$ cat src/rtl/bnn_fc_layer_pkg.sv
// Shared definitions for the binary fully-connected output layer:
// class count, score width, default input count, FSM encoding and
// the XNOR +/-1 step helper used by every class accumulator.
package bnn_fc_layer_pkg;

    localparam int N_CLASSES    = 10;
    localparam int ACC_W        = 10;
    localparam int N_IN_DEFAULT = 144;
    localparam int IDX_W        = 9;

    typedef enum logic [1:0] {
        ST_IDLE = 2'd0,
        ST_ACC  = 2'd1,
        ST_DONE = 2'd2
    } fc_state_t;

    // A matching activation/weight pair votes +1, a mismatch votes -1.
    function automatic logic signed [ACC_W-1:0] xnorStep(input logic a, input logic w);
        return (a ~^ w) ? {{(ACC_W-1){1'b0}}, 1'b1} : {ACC_W{1'b1}};
    endfunction

endpackage

$ cat src/rtl/bnn_fc_layer_if.sv
// Bus between the activation/weight source plus controller (master)
// and the fully-connected layer (slave).
interface bnn_fc_layer_if;
    import bnn_fc_layer_pkg::*;

    logic                    start;
    logic                    act_in;
    logic                    act_valid;
    logic [N_CLASSES-1:0]    weight_in;
    logic [IDX_W-1:0]        in_idx;
    logic                    busy;
    logic signed [ACC_W-1:0] fc_result_0;
    logic signed [ACC_W-1:0] fc_result_1;
    logic signed [ACC_W-1:0] fc_result_2;
    logic signed [ACC_W-1:0] fc_result_3;
    logic signed [ACC_W-1:0] fc_result_4;
    logic signed [ACC_W-1:0] fc_result_5;
    logic signed [ACC_W-1:0] fc_result_6;
    logic signed [ACC_W-1:0] fc_result_7;
    logic signed [ACC_W-1:0] fc_result_8;
    logic signed [ACC_W-1:0] fc_result_9;
    logic                    fc_result_valid;

    modport master (
        output start, act_in, act_valid, weight_in,
        input  in_idx, busy,
        input  fc_result_0, fc_result_1, fc_result_2, fc_result_3, fc_result_4,
        input  fc_result_5, fc_result_6, fc_result_7, fc_result_8, fc_result_9,
        input  fc_result_valid
    );

    modport slave (
        input  start, act_in, act_valid, weight_in,
        output in_idx, busy,
        output fc_result_0, fc_result_1, fc_result_2, fc_result_3, fc_result_4,
        output fc_result_5, fc_result_6, fc_result_7, fc_result_8, fc_result_9,
        output fc_result_valid
    );

endinterface

$ cat src/rtl/bnn_fc_layer_neuron.sv
// One class accumulator: signed score that steps +1/-1 per accepted
// activation depending on whether activation and weight bit agree.
module bnn_fc_neuron
    import bnn_fc_layer_pkg::*;
(
    input  logic                    clk,
    input  logic                    rst,
    input  logic                    i_clear,
    input  logic                    i_en,
    input  logic                    i_act,
    input  logic                    i_weight,
    output logic signed [ACC_W-1:0] o_score
);

    logic signed [ACC_W-1:0] r_score;

    // Clear beats enable so a restart never folds in a stale vote.
    always_ff @(posedge clk) begin
        if (rst || i_clear) begin
            r_score <= '0;
        end else if (i_en) begin
            r_score <= r_score + xnorStep(i_act, i_weight);
        end
    end

    assign o_score = r_score;

endmodule

$ cat src/rtl/bnn_fc_layer.sv
// Binary fully-connected output layer: counts accepted activations,
// drives the weight ROM address, and holds ten class scores once the
// last input of the image has been accumulated.
module bnn_fc_layer
    import bnn_fc_layer_pkg::*;
#(
    parameter int N_IN = N_IN_DEFAULT
)
(
    input  logic          clk,
    input  logic          rst,
    bnn_fc_layer_if.slave bus
);

    fc_state_t               r_state;
    fc_state_t               w_next_state;
    logic [IDX_W-1:0]        r_in_idx;
    logic                    w_clear;
    logic                    w_accept;
    logic                    w_last;
    logic signed [ACC_W-1:0] w_score [N_CLASSES];

    // Start always clears and wins over a coincident activation; inputs
    // are only consumed while accumulating.
    always_comb begin
        w_clear      = bus.start;
        w_accept     = (r_state == ST_ACC) && bus.act_valid && !bus.start;
        w_last       = w_accept && (r_in_idx == IDX_W'(N_IN - 1));
        w_next_state = r_state;
        case (r_state)
            ST_IDLE: if (bus.start) w_next_state = ST_ACC;
            ST_ACC: begin
                if (bus.start)   w_next_state = ST_ACC;
                else if (w_last) w_next_state = ST_DONE;
            end
            ST_DONE: if (bus.start) w_next_state = ST_ACC;
            default: w_next_state = ST_IDLE;
        endcase
    end

    // State register.
    always_ff @(posedge clk) begin
        if (rst) begin
            r_state <= ST_IDLE;
        end else begin
            r_state <= w_next_state;
        end
    end

    // Input index doubles as the weight ROM address; frozen outside ACC.
    always_ff @(posedge clk) begin
        if (rst || w_clear) begin
            r_in_idx <= '0;
        end else if (w_accept) begin
            r_in_idx <= r_in_idx + IDX_W'(1);
        end
    end

    for (genvar k = 0; k < N_CLASSES; k++) begin : g_neuron
        bnn_fc_neuron u_neuron (
            .clk      (clk),
            .rst      (rst),
            .i_clear  (w_clear),
            .i_en     (w_accept),
            .i_act    (bus.act_in),
            .i_weight (bus.weight_in[k]),
            .o_score  (w_score[k])
        );
    end

    assign bus.in_idx          = r_in_idx;
    assign bus.busy            = (r_state == ST_ACC);
    assign bus.fc_result_valid = (r_state == ST_DONE);
    assign bus.fc_result_0     = w_score[0];
    assign bus.fc_result_1     = w_score[1];
    assign bus.fc_result_2     = w_score[2];
    assign bus.fc_result_3     = w_score[3];
    assign bus.fc_result_4     = w_score[4];
    assign bus.fc_result_5     = w_score[5];
    assign bus.fc_result_6     = w_score[6];
    assign bus.fc_result_7     = w_score[7];
    assign bus.fc_result_8     = w_score[8];
    assign bus.fc_result_9     = w_score[9];

endmodule

$ cat src/flat_wrapper.sv
// flat-port wrapper written by rule: the top's interface ports become plain ports
module bnn_fc_layer_flat import bnn_fc_layer_pkg::*;
#(
    parameter int N_IN = N_IN_DEFAULT
)
  (clk, rst, bus_start, bus_act_in, bus_act_valid, bus_weight_in, bus_in_idx, bus_busy, bus_fc_result_0, bus_fc_result_1, bus_fc_result_2, bus_fc_result_3, bus_fc_result_4, bus_fc_result_5, bus_fc_result_6, bus_fc_result_7, bus_fc_result_8, bus_fc_result_9, bus_fc_result_valid);
  bnn_fc_layer_if bus_i ();
  input  logic clk;
  input  logic rst;
  input wire logic [$bits(bus_i.start)-1:0] bus_start;
  input wire logic [$bits(bus_i.act_in)-1:0] bus_act_in;
  input wire logic [$bits(bus_i.act_valid)-1:0] bus_act_valid;
  input wire logic [$bits(bus_i.weight_in)-1:0] bus_weight_in;
  output wire logic [$bits(bus_i.in_idx)-1:0] bus_in_idx;
  output wire logic [$bits(bus_i.busy)-1:0] bus_busy;
  output wire logic [$bits(bus_i.fc_result_0)-1:0] bus_fc_result_0;
  output wire logic [$bits(bus_i.fc_result_1)-1:0] bus_fc_result_1;
  output wire logic [$bits(bus_i.fc_result_2)-1:0] bus_fc_result_2;
  output wire logic [$bits(bus_i.fc_result_3)-1:0] bus_fc_result_3;
  output wire logic [$bits(bus_i.fc_result_4)-1:0] bus_fc_result_4;
  output wire logic [$bits(bus_i.fc_result_5)-1:0] bus_fc_result_5;
  output wire logic [$bits(bus_i.fc_result_6)-1:0] bus_fc_result_6;
  output wire logic [$bits(bus_i.fc_result_7)-1:0] bus_fc_result_7;
  output wire logic [$bits(bus_i.fc_result_8)-1:0] bus_fc_result_8;
  output wire logic [$bits(bus_i.fc_result_9)-1:0] bus_fc_result_9;
  output wire logic [$bits(bus_i.fc_result_valid)-1:0] bus_fc_result_valid;
  assign bus_i.start = bus_start;
  assign bus_i.act_in = bus_act_in;
  assign bus_i.act_valid = bus_act_valid;
  assign bus_i.weight_in = bus_weight_in;
  assign bus_in_idx = bus_i.in_idx;
  assign bus_busy = bus_i.busy;
  assign bus_fc_result_0 = bus_i.fc_result_0;
  assign bus_fc_result_1 = bus_i.fc_result_1;
  assign bus_fc_result_2 = bus_i.fc_result_2;
  assign bus_fc_result_3 = bus_i.fc_result_3;
  assign bus_fc_result_4 = bus_i.fc_result_4;
  assign bus_fc_result_5 = bus_i.fc_result_5;
  assign bus_fc_result_6 = bus_i.fc_result_6;
  assign bus_fc_result_7 = bus_i.fc_result_7;
  assign bus_fc_result_8 = bus_i.fc_result_8;
  assign bus_fc_result_9 = bus_i.fc_result_9;
  assign bus_fc_result_valid = bus_i.fc_result_valid;
  bnn_fc_layer #(.N_IN(N_IN)) u_core (.clk(clk), .rst(rst), .bus(bus_i));
endmodule
$ cat config.mk
export PLATFORM = ihp-sg13g2
export DESIGN_NAME = bnn_fc_layer_flat
export DESIGN_NICKNAME = d
export VERILOG_FILES = /design/src/rtl/bnn_fc_layer_pkg.sv /design/src/rtl/bnn_fc_layer_if.sv /design/src/rtl/bnn_fc_layer_neuron.sv /design/src/rtl/bnn_fc_layer.sv /design/src/flat_wrapper.sv
export SDC_FILE = /design/constraint.sdc
export NUM_CORES = 1
export LEC_CHECK = 0
export BUFFER_PORTS_ARGS = -buffer_cell sg13g2_buf_2
export CORE_MARGIN = 24
export CORE_UTILIZATION = 50
export CTS_CLUSTER_DIAMETER = 60
export DETAILED_ROUTE_END_ITERATION = 8
export PLACE_DENSITY = 0.73
export RECOVER_POWER = 100
export SKIP_LAST_GASP = 1
export SLEW_MARGIN = 10
export SYNTH_ARGS = -nofsm -noshare
export SYNTH_HDL_FRONTEND = slang
export SYNTH_SLANG_ARGS = --single-unit
$ cat constraint.sdc
create_clock -name clk -period 1.4 [get_ports clk]
set_input_delay 0.14 -clock clk [delete_from_list [all_inputs] [get_ports clk]]
set_output_delay 0.14 -clock clk [all_outputs]
set_load 0.02 [all_outputs]
## Word level (Yosys, flattened, before mapping)

Cells that the tools add are included.

- Register bits after elaboration: 111
- Input bits: 15
- Output and inout port bits: 111
- Logic and storage cells: 60

- $add $sub $neg: 11
- Eq/ne operators: 5
- Mux-type cells: 14
- Bitwise gates (word level): 10
- Reductions and logical operators: 8

Operator list:

| cell | count |
|---|---|
| $add 10x10->10 | 10 |
| $mux 10 | 10 |
| $xnor 1x1->1 | 10 |
| $add 9x1->9 const B | 1 |
| $eq 9x8->1 const B | 1 |
| $mux 2 | 3 |
| $pmux 2 s2 | 1 |
| $logic_and 1x1->1 | 3 |
| $ne 3x2->1 const B | 1 |
| $eq 2x1->1 const B | 1 |
| $eq 2x2->1 const B | 1 |
| $logic_not 2->1 | 1 |
| $ne 2x1->1 const B | 1 |
| $reduce_and 2->1 | 1 |
| $reduce_or 2->1 | 1 |
| $logic_not 1->1 | 1 |
| $logic_or 1x1->1 | 1 |

## Depth between registers and ports, before layout

Gate-level depths: netlist (run 1).

- Depth in word-level cells: 7
- Depth in mapped cells: 8
- Depth with buffers taken out: 5

## Modules after synthesis

Synthesis (run 1) repeated with hierarchy kept, for this count alone.

- Cells, all modules: 802
- Area total of the unflattened synthesis: 13085.0 µm²

By module, submodules not included:

| module | instances | cells each | area each (µm²) | sequential area each (µm²) |
|---|---|---|---|---|
| bnn_fc_neuron | 10 | 74 | 1204.7 | 489.9 |
| bnn_fc_layer | 1 | 62 | 1037.8 | 538.9 |

## Least setup slack after synthesis (run 1)

OpenSTA, ideal clock, no wires.

- Path type: flip-flop to flip-flop
- Start: register u_core.g_neuron[1].u_neuron.r_score[4]
- End: register u_core.g_neuron[1].u_neuron.r_score[9]
- Setup time: 0.122 ns
- Arrival: 1.119 ns
- Data required time: 1.278 ns
- Setup slack: 0.159 ns
- Cell stages (with the launch flop): 7
- Buffers on the path: 1
- Period minus slack after synthesis: 1.241 ns
- Path through: dfrbpq_1 -> buf_1 -> or4_1 -> nor3_1 -> a21oi_2 -> nor4_2 -> mux2_1

- Word-level cells in the longest chain between the ends: 1

RTL lines:

| item | line | source |
|---|---|---|
| start: declaration | bnn_fc_layer_neuron.sv:15 | `logic signed [ACC_W-1:0] r_score;` |
| start signal: assignment | bnn_fc_layer_neuron.sv:22 | `r_score <= r_score + xnorStep(i_act, i_weight);` |
| $add 10x10->10 | bnn_fc_layer_neuron.sv:22 |  |

Every way passes these cells.
A chain may end at the register's enable or synchronous reset.

## Worst setup path after layout (run 1)

- Start: register u_core.g_neuron[1].u_neuron.r_score[0]
- End: register u_core.g_neuron[1].u_neuron.r_score[9]

Same word-level chain as after synthesis.

==> results of run 1 <==
## worst max-delay path, delay by kind of cell (launching register included)
family	cells	cell delay, ps
DFF	1	230
AOI/OAI and AO/OA	1	130
and+or+nand+nor	3	600
muxes	1	190
## logic make-up after synthesis
logic type,Yosys count,share of synthesized area
mux,11,0.0155
xor+xnor,111,0.125
compound gates,126,0.0939
simple gates,375,0.278
flops,111,0.422
other cells,1,0.000563
buf+inv,102,0.0661
## placed cells by master, fill, tap and decap left out
master | synthesis | layout
a21o_1 | 2 | 2
a21oi_1 | 56 | 58
a221oi_1 | 4 | 4
a22oi_1 | 16 | 16
and2_1 | 17 | 17
and3_1 | 11 | 11
and4_1 | 7 | 7
buf_1 | 64 | 184
buf_16 | 3 | 16
buf_2 | 12 | 21
buf_4 | 2 | 1
buf_8 | 0 | 2
dfrbpq_1 | 111 | 111
dlygate4sd3_1 | 0 | 1
inv_1 | 21 | 22
mux2_1 | 11 | 11
nand2_1 | 26 | 26
nand2b_1 | 3 | 3
nand3_1 | 32 | 32
nand3b_1 | 7 | 7
nand4_1 | 24 | 24
nor2_1 | 126 | 126
nor2b_1 | 2 | 2
nor3_1 | 31 | 31
nor4_1 | 25 | 26
nor4_2 | 5 | 4
o21ai_1 | 46 | 46
or2_1 | 12 | 12
or3_1 | 32 | 32
or4_1 | 15 | 15
tiehi | 1 | 111
xnor2_1 | 73 | 73
xor2_1 | 38 | 38
## sequential cells by signal, summed over array words and instances (netlist names)
| signal | count |
|---|---|
| u_core.bus.in_idx | 9 |
| u_core.g_neuron.u_neuron.o_score | 100 |
| u_core.r_state | 2 |
## how the worst max path moves through the flow
stage,from,end,slack (ps),depth (start not counted)
2_1_floorplan,u_core.g_neuron[1].u_neuron.o_score[4]$_SDFFE_PP0P_,u_core.g_neuron[1].u_neuron.o_score[9]$_SDFFE_PP0P_,160,6
3_3_place_gp,bus_act_in,u_core.g_neuron[6].u_neuron.o_score[9]$_SDFFE_PP0P_,50,7
3_5_place_dp,bus_act_in,u_core.g_neuron[6].u_neuron.o_score[9]$_SDFFE_PP0P_,-10,7
4_1_cts,u_core.r_state[0]$_SDFFE_PP0P_,u_core.g_neuron[6].u_neuron.o_score[9]$_SDFFE_PP0P_,110,6
5_1_grt,u_core.r_state[0]$_SDFFE_PP0P_,u_core.g_neuron[4].u_neuron.o_score[3]$_SDFFE_PP0P_,40,9
6_report,u_core.g_neuron[1].u_neuron.o_score[0]$_SDFFE_PP0P_,u_core.g_neuron[1].u_neuron.o_score[9]$_SDFFE_PP0P_,130,5
## final cells by class
class	instances	area [um2]
clock buffers	17	749
clock inverters	1	5.44
fillers	1402	9570
inverters	21	114
multi-input cells	623	6580
flip-flops and latches	111	5440
tie cells	111	806
repair buffers	208	1580
## power groups by stage
stage,registers (mW),logic [mW],clock network [mW]
2_1_floorplan,4.47,0.524,0
3_3_place_gp,4.47,0.713,0
3_5_place_dp,4.47,0.724,0
4_1_cts,4.43,0.731,2.66
5_1_grt,4.43,0.800,2.76
6_report,4.43,0.715,2.60
## per-layer routing
metal	up-vias	GRT usage	wire length, um
Metal1	3378	-	-
Metal2	2688	0.202	13900
Metal3	100	0.127	11400
Metal4	0	0	349
Metal5	-	0	0
## through the flow
stage	setup slack (ps)	area [um2]	setup TNS, ps	power (mW)
floorplan	159	13700	0	5.00
global placement	50.8	14700	0	5.18
detailed placement	-12.1	14700	-12.1	5.19
CTS	105	15500	0	7.82
global route	36.2	15300	0	7.99
finish	127	15300	0	7.74
## what timing repair did
item	4_1_cts	5_1_grt
hold endpoints to repair	1	0
resized for setup	0	0
hold buffers	1	0
setup endpoints to repair	0	2
setup buffers	0	2
==> impl_results.md, run 1 <==
- Tmin final: 1270 ps
- # H-tree levels: 4
- Maximum vdd ir drop: roughly 8.3 mV
- Status: finished, violations left
- Root Driver: buf_8
- Worst stage delay on the critical path: 230 ps
- WL/cell: 23.5 um
- Internal power: roughly 6.4 mW
- Slew Limit Headroom: 0.889
- PwrDens: between 500 and 600 nW/um2
- Mean Syn Cell Area: 15.4 um2
- Cells after Synth: roughly 840
- N_taps: 0
- CTS tree: done
- Initial DRC Count: 281
- Vias per cell: 5.65
- Leak pwr: 652 nW
- Vias: 6,166
- Clk pwr share: 0.336
- Most common cell in the netlist: nor2_1
- Ranking of synthesized cells by area: dfrbpq_1 42%, xnor2_1 8.2%, nor2_1 7.1%, xor2_1 4.3%, a21oi_1 3.9%
- Synth top area share: 0.422
- Critical-path cell list: or3_1 -> nor3_1 -> a21oi_1 -> nor4_2 -> mux2_1
- Hold path startpoint: bus_start
- Antenna diodes: 0
- Initial core utilization: 0.519
- Crit path max-delay cell type: dfrbpq_1
- Fin. max-slew vios: 0
- Maximum fanout along the worst path: 7
- Sequential share of power: 0.572
- Seq/Total Area, Yosys: 0.422
- R2R depth: 5
- Dpl cells: around 1,100
- Final HPWL DP: 20,400 um
- Arrival @ worst endpoint: between 1000 and 1500 ps
- Clk_skew: 6.30 ps
- Sw frac: 0.178
- Synth top cells by count: 126 x nor2_1, 111 x dfrbpq_1, 73 x xnor2_1, 64 x buf_1, 56 x a21oi_1
- WHS: 112 ps
- Final Hold Viols: 0
- Yosys top cell by area: dfrbpq_1
- Crit Path Category: reg2reg
- Register clock-pin slew on the reported worst setup and hold paths: 30 ps
- All-Layer GR Usage: 0.0804
- Sw Pwr: ~1.4 mW
- Placer Congestion: 0.514
- Final wirelength: 25,700 um
- Port bufs: 125
- Worst hold endpoint: u_core.r_state[0]$_SDFFE_PP0P_
- Share of cells above drive strength 1: 0.0403
- Max-fanout violation count: 1
- Synth warn: 1
- Detailed Routing Iterations Pass 1: 4
- Num rows: between 40 and 50
- GRT overflow: 0
- R2R Setup Slk: 130 ps
- Synth-to-Final Area Change: 18.4%
- CTS Buf Count: 17
- Die Y: 209 um
- DR DRC count: 0
- First-pass GRT wire length: a little over 40,000 um
- FF-to-FF Start: u_core.g_neuron[1].u_neuron.o_score[0]$_SDFFE_PP0P_
- Endpoint class of the critical path: register
- Hold Crit Class: in2reg
- Hold depth: 3
- Nets: 1,108
- Ports: roughly 130
- Comb pwr share: 0.092
- Max-Cap Viols: 0
- Worst-Skew Late Latency: 310 ps
- Die Width: around 210 um
- Distinct cells, synth: 32
- Final setup viols: 0
- Largest net degree at the start of global routing: 17
- Actual slew at the worst max-slew pin: 278 ps
- Worst Setup Start Kind: register
- R2r endpoint: u_core.g_neuron[1].u_neuron.o_score[9]$_SDFFE_PP0P_
- RSZ-0062 raised after global routing: false
- Most used DFF post-synth: dfrbpq_1
- Core area: 24,800 um2
- Fin cells: 1,092
- Synthesized area: 12,900 um2
- Max clock buf depth: 2
- Clock sinks: 111
- Crit share post-route: 0.910
- F_max: ~800 MHz
- Violated checks: max-fanout violations
- Layout Utilization: 0.615
- Seq cells post-synth: 111
- Number of global-route vias before repair: approximately 6,200
- Initial antenna violation count: 0
- ANT nets after route: 0
- DIE AREA: about 44,000 um2
- Worst EP required: 1590 ps
Power figures use the tool's default switching activity.
==> run 2, diff against run 1 <==
--- a/config.mk
+++ b/config.mk
@@ -6,11 +6,13 @@
 export NUM_CORES = 1
 export LEC_CHECK = 0
 export BUFFER_PORTS_ARGS = -buffer_cell sg13g2_buf_2
+export CELL_PAD_IN_SITES_DETAIL_PLACEMENT = 0
+export CELL_PAD_IN_SITES_GLOBAL_PLACEMENT = 1
 export CORE_MARGIN = 24
-export CORE_UTILIZATION = 50
+export CORE_UTILIZATION = 46
 export CTS_CLUSTER_DIAMETER = 60
 export DETAILED_ROUTE_END_ITERATION = 8
-export PLACE_DENSITY = 0.73
+export PLACE_DENSITY_LB_ADDON = 0.1
 export RECOVER_POWER = 100
 export SKIP_LAST_GASP = 1
 export SLEW_MARGIN = 10
==> run 2 against run 1 <==
The run still ends with max-fanout violations unresolved. Worst setup slack worse by 37 ps. Hold slack got worse by 2.5 ps. Clock skew up 12 ps. Via count decreased by 0.39%. Total power increased by 0.22%. Routed wire length grew 0.14%. Combinational power is 2% higher. Clock power barely moved. Flip-flop and latch count stayed put. Utilization shrank 4.6 points. First-iteration DRC count increased by 34%.
==> impl_results.md, run 2 (synthesis gave the netlist of run 1 again) <==
- CTS tree: done
- Maximum fanout along the worst path: 5 (-2)
- Initial core utilization: 0.475 (-0.0441)
- ANT nets after route: 0 (unchanged)
- First-pass GRT wire length: 40,000 um (-1.1%)
- N_taps: 0 (unchanged)
- Die Width: 215 um (+3.3%)
- Worst-Skew Late Latency: 310 ps (about the same)
- Worst setup path end: u_core.bus.in_idx[7]$_SDFFE_PP0P_
- CTS Buf Count: 17 (unchanged)
- Vias per cell: 5.59 (-1.0%)
- Leading cell type in the layout, fill and taps excluded: buf_1
- All-Layer GR Usage: 0.0745 (-0.00589)
- R2R Setup Slk: 90 ps (-40 ps)
- Num rows: 43 (+4.9%)
- Die Y: 215 um (+3.3%)
- Crit share post-route: 0.936 (+0.0262)
- Largest register FFs: 100 (unchanged)
- WL/cell: 23.4 um (-0.49%)
- Detailed Routing Iterations Pass 1: 4 (unchanged)
- Root Driver: buf_8
- Layout Utilization: 0.569 (-0.0458)
- Worst Setup Start Kind: register
- Ports: 126 (unchanged)
- Register clock-pin slew on the reported worst setup and hold paths: 30 ps (about the same)
- Max-Cap Viols: 0 (unchanged)
- R2r endpoint: u_core.bus.in_idx[7]$_SDFFE_PP0P_
- Post-route cell area: 15,400 um2 (+1.1%)
- Core area: 27,200 um2 (+9.3%)
- Crit Path Category: reg2reg
- Antenna diodes: 0 (unchanged)
- Area after DPL: 14,800 um2 (+0.54%)
- Slew Limit Headroom: 0.879 (-0.00956)
- Tmin final: 1310 ps (+36.6 ps)
- FF-to-FF Start: u_core.r_state[0]$_SDFFE_PP0P_
- Clk_skew: 17.9 ps (+11.6 ps)
- Max-fanout violation count: 1 (unchanged)
- Maximum vdd ir drop: 5.17 mV (-38%)
- Hold Crit Class: in2reg
- WHS: 109 ps (-2.53 ps)
- Synth-to-Final Area Change: 19.7%
- Actual slew at the worst max-slew pin: 302 ps (+24.0 ps)
- Max clock buf depth: 2 (unchanged)
- Violated checks: max-fanout violations
- GRT overflow: 0 (unchanged)
- # H-tree levels: 4 (unchanged)
- PwrDens: 502 nW/um2 (-0.89%)
- Fillers: 1,600 (+14%)
- Final Hold Viols: 0 (unchanged)
- DR DRC count: 0 (unchanged)
- Arrival @ worst endpoint: 1500 ps (+40 ps)
- Final setup viols: 0 (unchanged)
- Status: finished, violations left
- Number of global-route vias before repair: 6,244 (+0.032%)
- Placer Congestion: 0.514 (unchanged)
- Nets: 1,115 (+0.63%)
- Worst EP required: 1590 ps (about the same)
- Share of cells above drive strength 1: 0.0519 (+0.0116)
- Initial antenna violation count: 0 (unchanged)
- R2R depth: 6 (+1)
- Vias: 6,142 (-0.39%)
- DIE AREA: 46,400 um2 (+6.7%)
- Power Total: 7.76 mW (+0.22%)
- Leak pwr: 780 nW (+19%)
- Initial DRC Count: 376 (+34%)
- Largest net degree at the start of global routing: 17 (unchanged)
- Final HPWL DP: 20,500 um (+0.64%)
- CP startpoint: u_core.r_state[0]$_SDFFE_PP0P_
- Endpoint class of the critical path: register
- Fin. max-slew vios: 0 (unchanged)
- Most frequent cells in the layout: 182 x buf_1, 126 x nor2_1, 111 x dfrbpq_1, 111 x tiehi, 73 x xnor2_1
- Final wirelength: 25,700 um (+0.14%)
- Clock sinks: 111 (unchanged)
- F_max: 763 MHz (-2.8%)
- Port bufs: 125 (unchanged)
## run 2: changes by cell type in the layout (fill, tap and decap cells not counted)
| cell | delta |
|---|---|
| nand2b_2 | +1 |
| buf_8 | +5 |
| nor4_1 | -1 |
| nor4_2 | +1 |
| buf_1 | -2 |
| buf_2 | +3 |
| a21oi_1 | -2 |
| buf_4 | +1 |
| nand2b_1 | -1 |
| a21oi_2 | +2 |
## run 2: timing repair
action                                 CTS  global route
gates resized for setup                  1             5
setup endpoints to repair               15            37
pin swaps                                0             1
hold buffers                             1             0
setup buffers                            0             4
endpoints found under the hold margin    1             0
## run 2: report_power, final
| group | internal [mW] | switching, mW |
|---|---|---|
| registers | 4.37 | 0.0544 |
| clock network | 1.71 | 0.888 |
| logic | 0.295 | 0.435 |
## run 2: routing by layer
layer | routed length [um] | up-vias | part of all wire | GRT usage
Metal3 | 11600 | 67 | 0.45 | 0.120
Metal2 | 13900 | 2684 | 0.54 | 0.184
Metal5 | 0 | - | 0 | 0
Metal4 | 324 | 0 | 0.013 | 0.000867
Metal1 | - | 3391 | - | -
## run 2: area by class of cell
class | instances | area [um2] | area share
multi-input combinational | 623 | 6610 | 0.428
sequential | 111 | 5440 | 0.352
timing repair buffer | 215 | 1730 | 0.112
tie | 111 | 806 | 0.0522
clock buffer | 17 | 749 | 0.0485
inverter | 21 | 114 | 0.00740
clock inverter | 1 | 5.44 | 0.000352
## run 2: critical path, stage by stage, from the launching register on
cell and delay [ps]:
dfrbpq_1 220, nand3b_1 210, buf_1 130, nor4_2 270
nand4_1 190, xor2_1 130, nor2_1 50
## run 2: worst min-delay path by stage
| stage | start | to | slack (ps) | cells past startpoint |
|---|---|---|---|---|
| 2_1_floorplan | rst | u_core.r_state[0]$_SDFFE_PP0P_ | 200 | 1 |
| 3_3_place_gp | rst | u_core.r_state[0]$_SDFFE_PP0P_ | 280 | 2 |
| 3_5_place_dp | rst | u_core.r_state[0]$_SDFFE_PP0P_ | 290 | 2 |
| 4_1_cts | bus_start | u_core.r_state[0]$_SDFFE_PP0P_ | 60 | 3 |
| 5_1_grt | bus_start | u_core.r_state[0]$_SDFFE_PP0P_ | 90 | 3 |
| 6_report | bus_start | u_core.r_state[0]$_SDFFE_PP0P_ | 110 | 3 |
## run 2: per-stage QoR
step	setup TNS [ps]	instances	setup WS (ps)
after detailed placement	-43.7	1076	-14.1
after CTS	0	1095	4.04
after floorplan	0	947	159
final	0	1099	90.0
after global placement	0	1076	69.4
after global routing	-2.50	1099	-2.50
==> run 3, diff against run 2 <==
--- a/config.mk
+++ b/config.mk
@@ -12,8 +12,9 @@
 export CORE_UTILIZATION = 46
 export CTS_CLUSTER_DIAMETER = 60
 export DETAILED_ROUTE_END_ITERATION = 8
+export HOLD_SLACK_MARGIN = 0.08
 export PLACE_DENSITY_LB_ADDON = 0.1
-export RECOVER_POWER = 100
+export RECOVER_POWER = 50
 export SKIP_LAST_GASP = 1
 export SLEW_MARGIN = 10
 export SYNTH_ARGS = -nofsm -noshare
==> run 3 against run 2 <==
Clock-buffer cell count did not move. Total power about the same. Sequential share of layout area about the same. Utilization rose by 0.067 points. Hold slack better by 61 ps. The flow still finishes with violations (max-fanout violations). Global-route usage hardly changed. Cell count about the same. Largest cell class unchanged. Critical endpoint unchanged. Largest power group unchanged. Non-clock buffer count rose by 1. Register-to-register slack hardly changed. Final area increased by 0.12%. Highest routed layer unchanged.
==> impl_results.md, run 3 (synthesis gave the netlist of run 1 again) <==
- Area after DPL: 14,800 um2 (unchanged)
- Worst stage delay on the critical path: 260 ps (about the same)
- Layout Utilization: 0.570 (+0.000668)
- DIE AREA: 46,400 um2 (unchanged)
- Maximum fanout along the worst path: 5 (unchanged)
- Ports: 126 (unchanged)
- Final Hold Viols: 0 (unchanged)
- Placer Congestion: 0.514 (unchanged)
- Violated checks: max-fanout violations
- Metal3 routed WL: 11,500 um (-0.29%)
- WP buf/inv: 1 (unchanged)
- Metal2 WL: 13,900 um (-0.12%)
- Clk_skew: 18.4 ps (+0.501 ps)
- CP top delay family: simple AND/OR/NAND/NOR gates
- Max-fanout violation count: 1 (unchanged)
- DR DRC count: 0 (unchanged)
- Metal4 WL post-DR: 390 um (+20%)
- Detailed Routing Iterations Pass 1: 4 (unchanged)
- Most frequent cells in the layout: 181 x buf_1, 126 x nor2_1, 111 x dfrbpq_1, 111 x tiehi, 73 x xnor2_1
- Initial core utilization: 0.475 (unchanged)
- Arrival @ worst endpoint: 1510 ps (about the same)
- PwrDens: 502 nW/um2 (about the same)
- Initial DRC Count: 320 (-15%)
- Endpoint class of the critical path: register
- Vias: 6,116 (-0.42%)
- Fin. max-slew vios: 0 (unchanged)
- Post-route cell area: 15,500 um2 (+0.12%)
- Crit share post-route: 0.943 (+0.00755)
- Worst-Skew Late Latency: 310 ps (about the same)
- Tmin final: 1320 ps (+10.6 ps)
- Worst EP required: 1590 ps (about the same)
- Fin cells: 1,100 (+0.091%)
- Num rows: 43 (unchanged)
- CTS tree: done
- ANT nets after route: 0 (unchanged)
- Die Y: 215 um (unchanged)
- WL/cell: 23.4 um (about the same)
- # H-tree levels: 4 (unchanged)
- Largest register FFs: 100 (unchanged)
- Final HPWL DP: 20,500 um (unchanged)
- Share of cells above drive strength 1: 0.0527 (+0.000862)
- First-pass GRT wire length: 40,100 um (about the same)
- Slew Limit Headroom: 0.875 (-0.00476)
- Crit Path Category: reg2reg
- Nets: 1,116 (+0.090%)
- Max clock buf depth: 2 (unchanged)
- Vias per cell: 5.56 (-0.51%)
- Initial antenna violation count: 0 (unchanged)
- Final setup viols: 0 (unchanged)
- Core area: 27,200 um2 (unchanged)
- All-Layer GR Usage: 0.0745 (about the same)
- Hold Crit Class: in2reg
- Antenna diodes: 0 (unchanged)
- F_max: 757 MHz (-0.80%)
- Max-Cap Viols: 0 (unchanged)
- Root Driver: buf_8
- GRT overflow: 0 (unchanged)
- CTS Buf Count: 17 (unchanged)
- Number of global-route vias before repair: 6,249 (+0.080%)
- Leak pwr: 779 nW (about the same)
- N_taps: 0 (unchanged)
- Crit path max-delay cell type: nor4_2
- Clock sinks: 111 (unchanged)
- Dpl cells: 1,076 (unchanged)
- Actual slew at the worst max-slew pin: 314 ps (+11.9 ps)
- Maximum vdd ir drop: 5.27 mV (+2.0%)
- Die Width: 215 um (unchanged)
- Register clock-pin slew on the reported worst setup and hold paths: 30 ps (about the same)
- Largest net degree at the start of global routing: 17 (unchanged)
- Status: finished, violations left
- Leading cell type in the layout, fill and taps excluded: buf_1
- Final wirelength: 25,800 um (about the same)
- Synth-to-Final Area Change: 19.9%
- Top Layer Used: Metal4
- Critical-path cell list: nand3b_1 -> buf_1 -> nor4_2 -> nand4_1 -> xor2_1 -> nor2_1
- Port bufs: 125 (unchanged)
- Worst Setup Start Kind: register
run 3: changes by cell type in the layout (fill, tap and decap cells not counted), sizes merged:
cell and delta:
dlygate4sd3 +1
run 3: routing by layer:
metal / GRT usage / vias to the layer above
Metal5: 0 / -
Metal4: 0.000867 / 0
Metal3: 0.120 / 68
Metal2: 0.184 / 2658
Metal1: - / 3390
run 3: area by class of cell:
cell class                 count  area, um2
inverter                      21        114
sequential                   111       5440
clock inverter                 1       5.44
timing repair buffer         216       1740
clock buffer                  17        749
multi-input combinational    623       6610
tie                          111        806
fill                        1598      11700
run 3: what timing repair did:
action	CTS	global route
endpoints found under the setup margin	15	37
pin swaps	0	1
gates cloned	0	0
hold endpoints to repair	1	0
hold buffers	2	0
resized for setup	1	5
setup buffers	0	4
run 3: worst paths after layout:
kind | startpoint | endpoint | slack (ps) | cells after the start
max | u_core.r_state[0]$_SDFFE_PP0P_ | u_core.bus.in_idx[7]$_SDFFE_PP0P_ | 80 | 6
min | bus_start | u_core.r_state[1]$_SDFFE_PP0P_ | 170 | 3
min reg2reg | u_core.g_neuron[9].u_neuron.o_score[9]$_SDFFE_PP0P_ | u_core.g_neuron[9].u_neuron.o_score[9]$_SDFFE_PP0P_ | 300 | 2
max reg2reg | u_core.r_state[0]$_SDFFE_PP0P_ | u_core.bus.in_idx[7]$_SDFFE_PP0P_ | 80 | 6
run 3: report_power, final:
part | internal, mW | switching, mW | total (mW)
combinational | 0.297 | 0.435 | 0.732
sequential | 4.37 | 0.0543 | 4.43
clock | 1.71 | 0.890 | 2.61
total | 6.38 | 1.38 | 7.76
run 3: stage by stage:
stage	TNS, ps	hold slack (ps)	power [mW]	worst slack (ps)
detailed placement	-43.7	287	5.20	-14.1
global route	-193	151	8.05	-32.7
floorplan	0	196	5.00	159
CTS	0	148	7.85	4.04
global placement	0	282	5.20	69.4
finish	0	171	7.76	79.4
run 3: worst min-delay path, stage by stage:
cell    delay [ps]
buf_2           90
nor2_1         120
and3_1         100
